==> src/rtl/sync_fifo_flex_pkg.sv <==
// Shared constants for sync_fifo_flex: default geometry and read-mode encodings.
package sync_fifo_flex_pkg;

    localparam int unsigned DEF_DATA_WIDTH = 8;
    localparam int unsigned DEF_FIFO_DEPTH = 16;

    localparam int unsigned MODE_STD  = 0;
    localparam int unsigned MODE_FWFT = 1;

endpackage

==> src/rtl/sync_fifo_flex_if.sv <==
// Producer/consumer handshake bundle for sync_fifo_flex; names are from the FIFO's point of view.
interface sync_fifo_flex_if
    import sync_fifo_flex_pkg::*;
#(
    parameter int unsigned DATA_WIDTH = DEF_DATA_WIDTH
) ();

    logic                  i_valid_s;
    logic [DATA_WIDTH-1:0] i_datain;
    logic                  o_ready_s;
    logic                  i_ready_m;
    logic                  o_valid_m;
    logic [DATA_WIDTH-1:0] o_dataout;

    modport slave (
        input  i_valid_s,
        input  i_datain,
        output o_ready_s,
        input  i_ready_m,
        output o_valid_m,
        output o_dataout
    );

    modport master (
        output i_valid_s,
        output i_datain,
        input  o_ready_s,
        output i_ready_m,
        input  o_valid_m,
        input  o_dataout
    );

endinterface

==> src/rtl/sync_fifo_flex_mem.sv <==
// Storage array for sync_fifo_flex: synchronous write, asynchronous read by address.
module sync_fifo_flex_mem #(
    parameter int unsigned DATA_WIDTH = 8,
    parameter int unsigned FIFO_DEPTH = 16,
    parameter int unsigned ADDR_WIDTH = $clog2(FIFO_DEPTH)
) (
    input  logic                  i_clk,
    input  logic                  i_we,
    input  logic [ADDR_WIDTH-1:0] i_waddr,
    input  logic [DATA_WIDTH-1:0] i_wdata,
    input  logic [ADDR_WIDTH-1:0] i_raddr,
    output logic [DATA_WIDTH-1:0] o_rdata
);

    logic [DATA_WIDTH-1:0] r_mem [FIFO_DEPTH];

    always_ff @(posedge i_clk) begin
        if (i_we) begin
            r_mem[i_waddr] <= i_wdata;
        end
    end

    assign o_rdata = r_mem[i_raddr];

endmodule

==> src/rtl/sync_fifo_flex.sv <==
// Synchronous FIFO with arbitrary depth, FWFT/standard read modes, level flags,
// synchronous flush and sticky overflow/underflow flags.
module sync_fifo_flex
    import sync_fifo_flex_pkg::*;
#(
    parameter int unsigned DATA_WIDTH = DEF_DATA_WIDTH,
    parameter int unsigned FIFO_DEPTH = DEF_FIFO_DEPTH,
    parameter int unsigned FWFT       = MODE_FWFT,
    parameter int unsigned ADDR_WIDTH = $clog2(FIFO_DEPTH),
    parameter int unsigned CNT_WIDTH  = $clog2(FIFO_DEPTH + 1)
) (
    input  logic                 i_clk,
    input  logic                 i_rst_n,
    input  logic                 i_flush,
    sync_fifo_flex_if.slave      bus,
    input  logic [CNT_WIDTH-1:0] i_almostfull_lvl,
    input  logic [CNT_WIDTH-1:0] i_almostempty_lvl,
    output logic                 o_full,
    output logic                 o_almostfull,
    output logic                 o_empty,
    output logic                 o_almostempty,
    output logic [CNT_WIDTH-1:0] o_count,
    output logic                 o_overflow,
    output logic                 o_underflow,
    input  logic                 i_clr_err
);

    localparam logic [CNT_WIDTH-1:0]  LP_DEPTH = CNT_WIDTH'(FIFO_DEPTH);
    localparam logic [ADDR_WIDTH-1:0] LP_LAST  = ADDR_WIDTH'(FIFO_DEPTH - 1);

    logic [ADDR_WIDTH-1:0] r_wr_ptr, r_rd_ptr;
    logic [CNT_WIDTH-1:0]  r_count;
    logic                  r_overflow, r_underflow;

    logic                  w_full, w_empty, w_push, w_pop;
    logic                  w_overflow_set, w_underflow_set;
    logic [DATA_WIDTH-1:0] w_rdata;
    logic [CNT_WIDTH-1:0]  w_free;

    assign w_full  = (r_count == LP_DEPTH);
    assign w_empty = (r_count == '0);
    assign w_free  = LP_DEPTH - r_count;

    // Flush drops any push/pop of the same cycle, and raises no error for them.
    assign w_push         = bus.i_valid_s & !w_full & !i_flush;
    assign w_overflow_set = bus.i_valid_s & w_full & !i_flush;

    sync_fifo_flex_mem #(
        .DATA_WIDTH (DATA_WIDTH),
        .FIFO_DEPTH (FIFO_DEPTH),
        .ADDR_WIDTH (ADDR_WIDTH)
    ) u_mem (
        .i_clk   (i_clk),
        .i_we    (w_push),
        .i_waddr (r_wr_ptr),
        .i_wdata (bus.i_datain),
        .i_raddr (r_rd_ptr),
        .o_rdata (w_rdata)
    );

    if (FWFT == MODE_FWFT) begin : g_fwft
        assign w_pop           = !w_empty & bus.i_ready_m & !i_flush;
        assign bus.o_valid_m   = !w_empty;
        // Gate stale array contents so an empty FIFO presents zero data.
        assign bus.o_dataout   = w_empty ? '0 : w_rdata;
        assign w_underflow_set = 1'b0;
    end else begin : g_std
        logic                  r_valid_m;
        logic [DATA_WIDTH-1:0] r_dataout;

        assign w_pop           = bus.i_ready_m & !w_empty & !i_flush;
        assign w_underflow_set = bus.i_ready_m & w_empty & !i_flush;

        always_ff @(posedge i_clk or negedge i_rst_n) begin
            if (!i_rst_n) begin
                r_valid_m <= 1'b0;
                r_dataout <= '0;
            end else begin
                r_valid_m <= w_pop;
                if (w_pop) begin
                    r_dataout <= w_rdata;
                end
            end
        end

        assign bus.o_valid_m = r_valid_m;
        assign bus.o_dataout = r_dataout;
    end

    always_ff @(posedge i_clk or negedge i_rst_n) begin
        if (!i_rst_n) begin
            r_wr_ptr <= '0;
            r_rd_ptr <= '0;
            r_count  <= '0;
        end else if (i_flush) begin
            r_wr_ptr <= '0;
            r_rd_ptr <= '0;
            r_count  <= '0;
        end else begin
            if (w_push) begin
                r_wr_ptr <= (r_wr_ptr == LP_LAST) ? '0 : r_wr_ptr + ADDR_WIDTH'(1);
            end
            if (w_pop) begin
                r_rd_ptr <= (r_rd_ptr == LP_LAST) ? '0 : r_rd_ptr + ADDR_WIDTH'(1);
            end
            if (w_push && !w_pop) begin
                r_count <= r_count + CNT_WIDTH'(1);
            end else if (w_pop && !w_push) begin
                r_count <= r_count - CNT_WIDTH'(1);
            end
        end
    end

    // Set has priority over a same-cycle clear.
    always_ff @(posedge i_clk or negedge i_rst_n) begin
        if (!i_rst_n) begin
            r_overflow  <= 1'b0;
            r_underflow <= 1'b0;
        end else begin
            r_overflow  <= w_overflow_set | (r_overflow & !i_clr_err);
            r_underflow <= w_underflow_set | (r_underflow & !i_clr_err);
        end
    end

    assign bus.o_ready_s  = !w_full;
    assign o_full         = w_full;
    assign o_empty        = w_empty;
    assign o_almostfull   = (w_free <= i_almostfull_lvl);
    assign o_almostempty  = (r_count <= i_almostempty_lvl);
    assign o_count        = r_count;
    assign o_overflow     = r_overflow;
    assign o_underflow    = r_underflow;

endmodule

==> src/flat_wrapper.sv <==
// flat-port wrapper written by rule: the top's interface ports become plain ports
module sync_fifo_flex_flat import sync_fifo_flex_pkg::*;
#(
    parameter int unsigned DATA_WIDTH = DEF_DATA_WIDTH,
    parameter int unsigned FIFO_DEPTH = DEF_FIFO_DEPTH,
    parameter int unsigned FWFT       = MODE_FWFT,
    parameter int unsigned ADDR_WIDTH = $clog2(FIFO_DEPTH),
    parameter int unsigned CNT_WIDTH  = $clog2(FIFO_DEPTH + 1)
)
  (i_clk, i_rst_n, i_flush, i_almostfull_lvl, i_almostempty_lvl, o_full, o_almostfull, o_empty, o_almostempty, o_count, o_overflow, o_underflow, i_clr_err, bus_i_valid_s, bus_i_datain, bus_o_ready_s, bus_i_ready_m, bus_o_valid_m, bus_o_dataout);
  sync_fifo_flex_if #(.DATA_WIDTH(DATA_WIDTH)) bus_i ();
  input  logic i_clk;
  input  logic i_rst_n;
  input  logic i_flush;
  input  logic [CNT_WIDTH-1:0] i_almostfull_lvl;
  input  logic [CNT_WIDTH-1:0] i_almostempty_lvl;
  output logic o_full;
  output logic o_almostfull;
  output logic o_empty;
  output logic o_almostempty;
  output logic [CNT_WIDTH-1:0] o_count;
  output logic o_overflow;
  output logic o_underflow;
  input  logic i_clr_err;
  input wire logic [$bits(bus_i.i_valid_s)-1:0] bus_i_valid_s;
  input wire logic [$bits(bus_i.i_datain)-1:0] bus_i_datain;
  output wire logic [$bits(bus_i.o_ready_s)-1:0] bus_o_ready_s;
  input wire logic [$bits(bus_i.i_ready_m)-1:0] bus_i_ready_m;
  output wire logic [$bits(bus_i.o_valid_m)-1:0] bus_o_valid_m;
  output wire logic [$bits(bus_i.o_dataout)-1:0] bus_o_dataout;
  assign bus_i.i_valid_s = bus_i_valid_s;
  assign bus_i.i_datain = bus_i_datain;
  assign bus_o_ready_s = bus_i.o_ready_s;
  assign bus_i.i_ready_m = bus_i_ready_m;
  assign bus_o_valid_m = bus_i.o_valid_m;
  assign bus_o_dataout = bus_i.o_dataout;
  sync_fifo_flex #(.DATA_WIDTH(DATA_WIDTH), .FIFO_DEPTH(FIFO_DEPTH), .FWFT(FWFT), .ADDR_WIDTH(ADDR_WIDTH), .CNT_WIDTH(CNT_WIDTH)) u_core (.i_clk(i_clk), .i_rst_n(i_rst_n), .i_flush(i_flush), .bus(bus_i), .i_almostfull_lvl(i_almostfull_lvl), .i_almostempty_lvl(i_almostempty_lvl), .o_full(o_full), .o_almostfull(o_almostfull), .o_empty(o_empty), .o_almostempty(o_almostempty), .o_count(o_count), .o_overflow(o_overflow), .o_underflow(o_underflow), .i_clr_err(i_clr_err));
endmodule
==> config.mk <==
export PLATFORM = asap7
export DESIGN_NAME = sync_fifo_flex_flat
export DESIGN_NICKNAME = d
export VERILOG_FILES = /design/src/rtl/sync_fifo_flex_pkg.sv /design/src/rtl/sync_fifo_flex_if.sv /design/src/rtl/sync_fifo_flex_mem.sv /design/src/rtl/sync_fifo_flex.sv /design/src/flat_wrapper.sv
export SDC_FILE = /design/constraint.sdc
export NUM_CORES = 1
export LEC_CHECK = 0
export ABC_AREA = 1
export CELL_PAD_IN_SITES_DETAIL_PLACEMENT = 0
export CELL_PAD_IN_SITES_GLOBAL_PLACEMENT = 2
export CORE_MARGIN = 3
export CORE_UTILIZATION = 39
export CORNER = TC
export CTS_CLUSTER_DIAMETER = 25
export DETAILED_ROUTE_END_ITERATION = 6
export DONT_BUFFER_PORTS = 1
export HOLD_SLACK_MARGIN = 3.0
export PLACE_DENSITY = 0.83
export SYNTH_ARGS = -nofsm -noshare
export SYNTH_HDL_FRONTEND = slang
export SYNTH_HIERARCHICAL = 1
export SYNTH_MINIMUM_KEEP_SIZE = 0
export SYNTH_SLANG_ARGS = --single-unit
export TNS_END_PERCENT = 1
==> constraint.sdc <==
# times in ps, capacitances in fF
create_clock -name i_clk -period 340 [get_ports i_clk]
set_clock_uncertainty 20 [all_clocks]
set_input_delay 17 -clock i_clk [delete_from_list [all_inputs] [get_ports i_clk]]
set_output_delay 17 -clock i_clk [all_outputs]
set_load 2 [all_outputs]
# Word level (Yosys, flattened, before mapping)
# Memory sizes are Yosys's and may differ from the RTL's.
# Index checks and enable logic that the tools add are counted.
# op_classes
n_lt_le_gt_ge	2
n_reduce_logical	12
div	0
n_shift	0
multipliers	0
n_bitwise	9
eq_ne	3
addsub	5
n_mux	12
# ops
cell	n
2-to-1 mux 4 bit	6
2-to-1 mux 5 bit	3
less-or-equal comparator 5 bit	2
adder 4 x 1 -> 4 bit, second input constant	2
bitwise AND 1 bit	8
== test 4 bit, second input constant	2
2-to-1 mux 8 bit	1
logical NOT 1 bit	6
adder 5 x 1 -> 5 bit, second input constant	1
== test 5 bit, second input constant	1
logical NOT 5 bit	1
subtractor 5 x 1 -> 5 bit, second input constant	1
subtractor 5 bit, first input constant	1
nonzero test 2 bit	2
nonzero test 3 bit	1
logical AND 1 bit	2
2-to-1 mux 1 bit	2
OR 1 bit	1
# word_totals
inputBits	24
latch_bits	0
reg_bits	15
rom_bits	0
ram_bits	128
out_inout_bits	21
mem_count	1
# mem_list
memory	depth	width	rd	rd_clocked_by_memory_dff	write_ports	line	source
u_core.u_mem.r_mem	16	8	1	0	1	sync_fifo_flex_mem.sv:15	logic [DATA_WIDTH-1:0] r_mem [FIFO_DEPTH];

# Depth between registers and ports, before layout
# Gate-level depths: netlist of the first run.
# depth
depth_word	9
mapped_depth	11
depth_no_buf	10

# Hierarchy
# Netlist of the first run, hierarchy kept.
# by_module_without_submodules
mod	area_per_inst_um2	seq_area_each_um2	instances	cells_per_inst
sync_fifo_flex_mem	93.764	37.325	1	698
sync_fifo_flex	18.954	5.686	1	153

# Worst setup path after synthesis of the first run
# Ideal clock, no wire load.
# synth_timing
path_type	reg-to-reg
from	register u_core.r_count[0], in the netlist u_core/o_count[0]
to	register u_core.r_count[3], in the netlist u_core/o_count[3]
t_arrival_ps	323.3
slack_ps	-31.3
n_path_buf	1
path_stages_with_launch	11
cell_sequence	DFFASRHQNx1 -> BUFx6f -> NAND2x2 -> NOR2x2 -> AOI21x1 -> NOR3x1 -> OAI21x1 -> FAx1 -> XOR2x2 -> XOR2x2 -> OAI22x1
# synth_between
elab_chain_cells	8
elab_cells_between_ends	18
cone_classes	add/sub: 2; eq/ne: 1; mux: 3; bitwise: 4; reduce/logical: 8
# synth_rtl
element	line	source
from (decl)	sync_fifo_flex.sv:32	logic [CNT_WIDTH-1:0] r_count;
from (signal assigned)	sync_fifo_flex.sv:107	r_count <= r_count + CNT_WIDTH'(1);
from (signal assigned)	sync_fifo_flex.sv:109	r_count <= r_count - CNT_WIDTH'(1);
branches (longest 8 deep; another with subtractor 5 x 1 -> 5 bit)	--	
# Several ways; the timed one is not identified. The select of a mux whose other input is x is not followed.
# A chain may end at the register's enable or synchronous reset.

# Worst setup path after layout of the first run
# layout_timing
from	register u_core.r_count[0], in the netlist u_core/o_count[0]
to	output o_almostfull
# layout_between
elab_chain_cells	2
# layout_rtl
element	line	source
subtractor 5 bit	sync_fifo_flex.sv:42	assign w_free = LP_DEPTH - r_count;
less-or-equal comparator 5 bit	sync_fifo_flex.sv:128	assign o_almostfull = (w_free <= i_almostfull_lvl);
to (decl)	flat_wrapper.sv:18	output logic o_almostfull;
# No other way between the ends.

==> results of run 1 <==
[registers in the layout (all words and copies together) (netlist names)]
| register | flops |
|---|---|
| u_core/u_mem/r_mem | 128 |
| u_core/o_count | 5 |
| u_core/r_rd_ptr | 4 |
| u_core/r_wr_ptr | 4 |
| u_core/o_overflow | 1 |
| u_core/o_underflow | 1 |
[worst paths after layout]
| path | from | slack, ps | cells after the start | endpoint |
|---|---|---|---|---|
| setup / recovery | u_core/o_count[0] | -43 | 10 | o_almostfull |
| hold reg to reg | u_core/u_mem/r_mem[2][5] | 45 | 2 | u_core/u_mem/r_mem[2][5] |
| min in group i_clk | bus_i_valid_s | 12 | 6 | u_core/o_overflow |
| max in group asynchronous | i_rst_n | 260 | 7 | u_core/r_wr_ptr[2] |
| hold / removal | i_rst_n | 10 | 7 | u_core/o_underflow |
| setup reg to reg | u_core/o_count[2] | -14 | 12 | u_core/o_count[3] |
[stage by stage]
stage          power (W)  utilization (%)  cells
3_3_place_gp     0.00145             41.0    982
5_1_grt          0.00209             45.2   1082
2_1_floorplan    0.00134                -    865
6_report         0.00202             45.2   1082
3_5_place_dp     0.00145             41.0    982
4_1_cts          0.00202             45.0   1080
[cell usage in the layout (no fill, tap or decap), drive strengths merged]
cell type  synthesis  final
DFFHQN           128    128
NAND2            206    206
NOR2              31     31
AOI221             1      1
AOI21             91     91
OR2                3      3
AND2              36     36
NOR3               2      2
MAJ                1      1
TIEHI              1     15
AND3              13     13
OAI21             42     42
XOR2               8      8
AO22               2      2
AOI22              2      2
INV               50     59
OA22               1      1
OAI22              4      4
FA                 1      1
BUF               54    138
AO32               3      3
DFFASRHQN         15     15
OR3                1      1
AO21              31     31
OA21             124    124
[layer usage]
metal	vias to the layer above	wire length, µm	global-route usage (%)
M1	2966	-	-
M2	4147	1120	13.8
M4	29	115	1.39
M5	0	38	0.971
M3	216	1110	10.2
M7	-	0	0
M6	0	0	0
[cell families after synthesis]
group / count (synthesis) / share of synthesized area [%]
and+or+nand+nor: 292 / 24.5
adders and majority gates: 2 / 0.298
buffers and inverters: 104 / 6.84
DFF: 143 / 38.2
other: 1 / 0.0388
AOI/OAI and AO/OA: 301 / 29.0
xor gates and xnor gates: 8 / 1.14
[cell type report]
class,count,area share [%]
multi-input cells,603,48.5
flip-flops and latches,143,33.5
repair buffers,116,8.29
clock buffers,22,3.71
well taps,124,2.82
inverters,50,1.98
clock inverters,9,0.636
tie cells,15,0.511
[report_power, final]
part,total [W],switching (W),internal [W]
Clock,0.000520,0.000213,0.000307
Sequential,0.000644,0.0000487,0.000595
Combinational,0.000852,0.000460,0.000392
[worst register-to-register path: stages, from the launching register on]
cell and delay (ps):
DFFASRHQNx1 67, BUFx3 28, NAND2x2 12, NOR2x2 13, BUFx3 19, AOI21x1 20
BUFx3 24, OAI21x1 12, OAI21x1 16, FAx1 24, XOR2x2 38, XOR2x2 28
OAI22x1 12
[timing repair]
action                                 in CTS  in global routing
hold buffers                               60                  0
setup buffers                               7                  2
setup endpoints to repair                 101                144
pin swaps                                  15                 21
resized for setup                          23                 13
endpoints found under the hold margin     158                  0
==> results_dict.tcl, run 1 <==
set metrics [dict create \
    outcome "complete, but fails checks" \
    violations "negative setup slack" \
    p_leak_nw 124 \
    path_class "reg2out" \
    synthesis.area_um2 113 \
    fillers 1415 \
    yosys_warnings 34 \
    clock_latency_ps 84 \
    die_area_um2 529 \
    clockBufferDepth 2 \
    clk_pin_slew_ps 16 \
    syn_to_final_growth_pct 13.9 \
    grt_pass1_wl_um 3690 \
    p_per_area_nw_per_um2 15700 \
    setup_viol 54 \
    crit_path_max_incr_delay_ps 61 \
    synth.top_cell.area_share_pct 33.1 \
    stdcell_area_um2 128 \
    wl_per_cell_um 2.20 \
    gr-total-overflow 0 \
    critPathArrivalTime_ps 346 \
    cp_cell_sequence "BUFx3, NAND2x2, BUFx6f, NOR2x1, XOR2x2, AND2x4, NOR3x1, AND2x4, NAND2x2, OAI21x1" \
    grt_max_degree 32 \
    vdd_ir_drop_max_v 0.00471 \
    coreArea_um2 284 \
    setup_ws_ps -43.0 \
    period_needed_ps 383 \
    cts.sinks 143 \
    hpwl_um 1620 \
    post_synth_num_cell_types 36 \
    tightest_slew_ps 127 \
    dp_slack_ps -11.5 \
    ys_seq_elements 143 \
    crit_fanout 2 \
    maxCapViolations 0 \
    synth_flop_cell "DFFHQNx1" \
    synth_common_cells "186 x NAND2x1, 128 x DFFHQNx1, 124 x OA21x2" \
    grt_usage_pct 5.45 \
    drt_iter0_drc 82 \
    drt_wl_total_um 2380 \
    cts_buffers 17 \
    drive_gt1_share_pct 38.3 \
    end_kind "primary output" \
    crit_buf_inv 2 \
    path_delay_family "simple AND/OR/NAND/NOR gates" \
    hold_viol 0 \
    grt_pass1_vias 6697 \
    ys_seq_area_share_pct 38.2 \
    gp_congestion 0.530 \
    via_per_inst 6.80 \
    slowest_stage "DFFASRHQNx1" \
    cts_root_buffer "BUFx4" \
    antenna_left 0 \
    critical_path_required_ps 303 \
    multi_input_area_um2 62.3 \
    final.setup.tns_ps -487 \
    slew_violations 0 \
    ff_latch_area_um2 43.0 \
    holdCritPathClass "in2async" \
    nets 971 \
    die_w_um 23 \
    startpoint_type "flop" \
    vias 7358 \
    portBuffers 0 \
    io_pins 45 \
    rows 62 \
    start_util_pct 39.7 \
    slew_headroom_pct 60.2 \
    synth_most_common_cell "NAND2x1" \
    die_y_um 23 \
    cts_tree "done" \
    dr.pass1.iters 2 \
    diodes 0 \
    fmax_ghz 2.61 \
    syn-instance-count 851 \
    fin_hold_ws_ps 9.93 \
    drc 0 \
    fin_crit_sh_pct 113 \
    ctsHtreeMaxLevel 4 \
    ys_top_cells_by_area "DFFHQNx1 33%, NAND2x1 14%, OA21x2 11%" \
    synth_async_sr_flop_share_pct 10.5 \
    yosysTopAreaCell "DFFHQNx1" \
    post_dp_cell_area_um2 116 \
    syn_avg_cell_area_um2 0.132 \
    rsz0062_at_grt "true" \
]
(Power assumes the default switching activity.)
==> run 2: changes to the inputs <==
Settings changed: CORE_MARGIN 3 to 1.5, PLACE_DENSITY 0.83 to 0.82, SYNTH_HIERARCHICAL 1 to unset, SYNTH_MINIMUM_KEEP_SIZE 0 to unset.
==> run 2 against run 1 <==
  * The flow still finishes with violations (negative setup slack)
  * Design area is 6.7% lower
  * Largest cell class unchanged
  * Worst setup slack gained 8.8 ps
  * Synthesized cell count decreased by 8.6%
  * Largest power group unchanged
  * Sequential power rose by 2%
  * Total power shrank 3.6%
  * First-iteration DRC count grew 40%
  * Maximum frequency increased by 2.4%
  * Area after synthesis shrank 7.9%
  * Critical endpoint is now bus_o_dataout[6]
  * Routed wire length shrank 0.38%
  * Hold slack better by 0.44 ps
  * Critical path type unchanged
  * Critical path depth shrank 2
==> results_dict.tcl, run 2 <==
set metrics [dict create \
    hold_viol 0 \
    min_from "bus_i_ready_m" \
    setup_ws_ps -34.1 \
    synthesis.area_um2 104 \
    nets 883 \
    cts_tree "done" \
    ys_top_cells_by_area "DFFHQNx1 36%, AO21x1 15%, OA21x2 13%" \
    via_per_inst 7.32 \
    gp_congestion 0.548 \
    start_util_pct 40.1 \
    grt_max_degree 33 \
    fin_crit_sh_pct 110 \
    die_y_um 19.3 \
    drive_gt1_share_pct 36.4 \
    synth_common_cells "174 x AO21x1, 153 x NAND2x1, 133 x OA21x2" \
    timing.rr.end "u_core.u_mem.r_mem[15][4]" \
    largest-register "u_core.u_mem.r_mem" \
    final_common_cell "AO21x1" \
    setup_viol 115 \
    vias 7241 \
    ys_seq_elements 143 \
    largest_register_ffs 128 \
    p_leak_nw 115 \
    yosysTopAreaCell "DFFHQNx1" \
    fmax_ghz 2.67 \
    grt_pass1_wl_um 3570 \
    antenna_left 0 \
    period_needed_ps 374 \
    startpoint_type "flop" \
    clk_pin_slew_ps 18 \
    slew_headroom_pct 53.3 \
    critPathArrivalTime_ps 337 \
    outcome "complete, but fails checks" \
    ctsHtreeMaxLevel 4 \
    drt_iter0_drc 115 \
    tightest_slew_ps 149 \
    reg2reg_slack_ps -10 \
    die_w_um 19.3 \
    maxCapViolations 0 \
    synth.top_cell.area_share_pct 36.0 \
    rows 59 \
    gr-total-overflow 0 \
    die_area_um2 373 \
    post_dp_cell_area_um2 106 \
    ff_latch_area_um2 43.0 \
    clock_latency_ps 85 \
    dr.pass1.iters 3 \
    r2r_start "u_core.o_count[1]" \
    grt_usage_pct 7.69 \
    wl_per_cell_um 2.39 \
    hpwl_um 1450 \
    cts_buffers 17 \
    path_class "reg2out" \
    cts_root_buffer "BUFx4" \
    synth_most_common_cell "AO21x1" \
    fillers 1222 \
    syn_to_final_growth_pct 15.4 \
    holdCritPathClass "in2reg" \
    crit_fanout 6 \
    io_pins 45 \
    holdPathStages 7 \
    stdcell_area_um2 120 \
    post_synth_num_cell_types 33 \
    violations "negative setup slack" \
    drt_wl_total_um 2370 \
    syn-instance-count 778 \
    fin_util_pct 46.3 \
    hold-path-endpoint "u_core.r_rd_ptr[0]" \
    coreArea_um2 259 \
    synth_flop_cell "DFFHQNx1" \
    diodes 0 \
    layout_common_cells "174 x AO21x1, 152 x NAND2x1, 133 x OA21x2" \
    synth_async_sr_flop_share_pct 10.5 \
    grt_pass1_vias 6603 \
    ys_seq_area_share_pct 41.4 \
    rsz0062_at_grt "true" \
    portBuffers 0 \
    slew_violations 0 \
    drc 0 \
    cts.sinks 143 \
    reg2reg_depth 10 \
    p_per_area_nw_per_um2 16200 \
    critical_path_required_ps 303 \
    multi_input_area_um2 54.0 \
    end_kind "primary output" \
    syn_avg_cell_area_um2 0.133 \
    vdd_ir_drop_max_v 0.00527 \
    clockBufferDepth 2 \
    yosys_warnings 1 \
]
## run 2: cell types whose count changed in the layout (fill, tap and decap cells not counted), moves of 8 or more
cell     previous run  this run
OAI21x1            42         6
BUFx3              36        26
AO21x1             31       174
AOI21x1            91        11
NAND2x1           182       152
OA21x2            124       133
NOR2x1             27        13
INVx1              35        22
INVx3               8         0
AND2x2             31         4
## run 2: through the flow
stage / hold WS (ps) / power (W) / std cells / setup slack [ps] / setup TNS [ps]
after CTS: 6.21 / 0.00194 / 988 / -32.7 / -374
after global routing: 7.50 / 0.00199 / 989 / -44.6 / -2008
final: 10.4 / 0.00194 / 989 / -34.1 / -562
after detailed placement: -23.6 / 0.00131 / 890 / -12.2 / -35.0
after global placement: -23.7 / 0.00130 / 890 / -5.16 / -5.54
after floorplan: -24.2 / 0.00121 / 792 / -28.7 / -37.4
## run 2: area by class of cell
class	count	area share, %
inverter	30	1.31
clock buffer	20	3.91
sequential	143	35.9
tap	118	2.87
timing repair buffer	100	7.57
multi-input combinational	551	45.0
clock inverter	12	2.85
tie	15	0.548
## run 2: critical path, cell delays in order, from the launching register on
cell and delay (ps):
DFFASRHQNx1 60, BUFx6f 26, INVx6 13, BUFx16f 23, AO21x1 21, AO21x1 27
AO21x1 25, AO21x1 26, AOI21x1 25
## run 2: what timing repair did
| item | CTS | global route |
|---|---|---|
| pin swaps | 18 | 8 |
| resized for setup | 29 | 2 |
| hold buffers | 60 | 0 |
| gates cloned | 4 | 1 |
| endpoints found under the setup margin | 26 | 143 |
| setup buffers | 2 | 1 |
| hold endpoints to repair | 158 | 0 |
## run 2: logic make-up (layout without fill, tap and decap cells)
logic type / after synthesis / after routing / share of synthesized area, %
AO/OA/AOI/OAI: 335 / 335 / 31.2
XOR/XNOR: 6 / 6 / 0.927
adder cells (fa/ha/maj): 3 / 3 / 0.450
buffers and inverters: 83 / 162 / 6.57
flip-flops: 143 / 143 / 41.4
other: 1 / 15 / 0.0421
AND/OR/NAND/NOR: 207 / 207 / 19.4
## run 2: how the worst max path moves through the flow
stage,startpoint,endpoint,slack [ps],depth (start not counted)
after global routing,u_core.r_rd_ptr[0],bus_o_dataout[1],-45,9
after CTS,u_core.r_rd_ptr[0],bus_o_dataout[6],-33,8
after detailed placement,u_core.o_count[0],u_core.o_count[3],-12,10
after floorplan,u_core.o_count[1],u_core.o_count[3],-29,9
after global placement,u_core.o_count[0],u_core.o_count[3],-5,10
final,u_core.r_rd_ptr[0],bus_o_dataout[6],-34,8
## run 2: layer usage
layer	routed length [µm]	up-vias	part of all wire (%)	track usage, %
M4	175	54	7.4	1.91
M1	-	2766	-	-
M7	0	-	0	0
M3	1150	330	49	15.3
M6	0	0	0	0
M2	983	4091	42	18.3
M5	54	0	2.3	1.85
## run 2: report_power, final
part / switching, W / internal (W) / leakage, nW / total, W
clock: 0.000259 / 0.000325 / 9.45 / 0.000584
combinational: 0.000355 / 0.000345 / 76.1 / 0.000701
sequential: 0.0000541 / 0.000605 / 29.8 / 0.000659
total: 0.000668 / 0.00128 / 115 / 0.00194
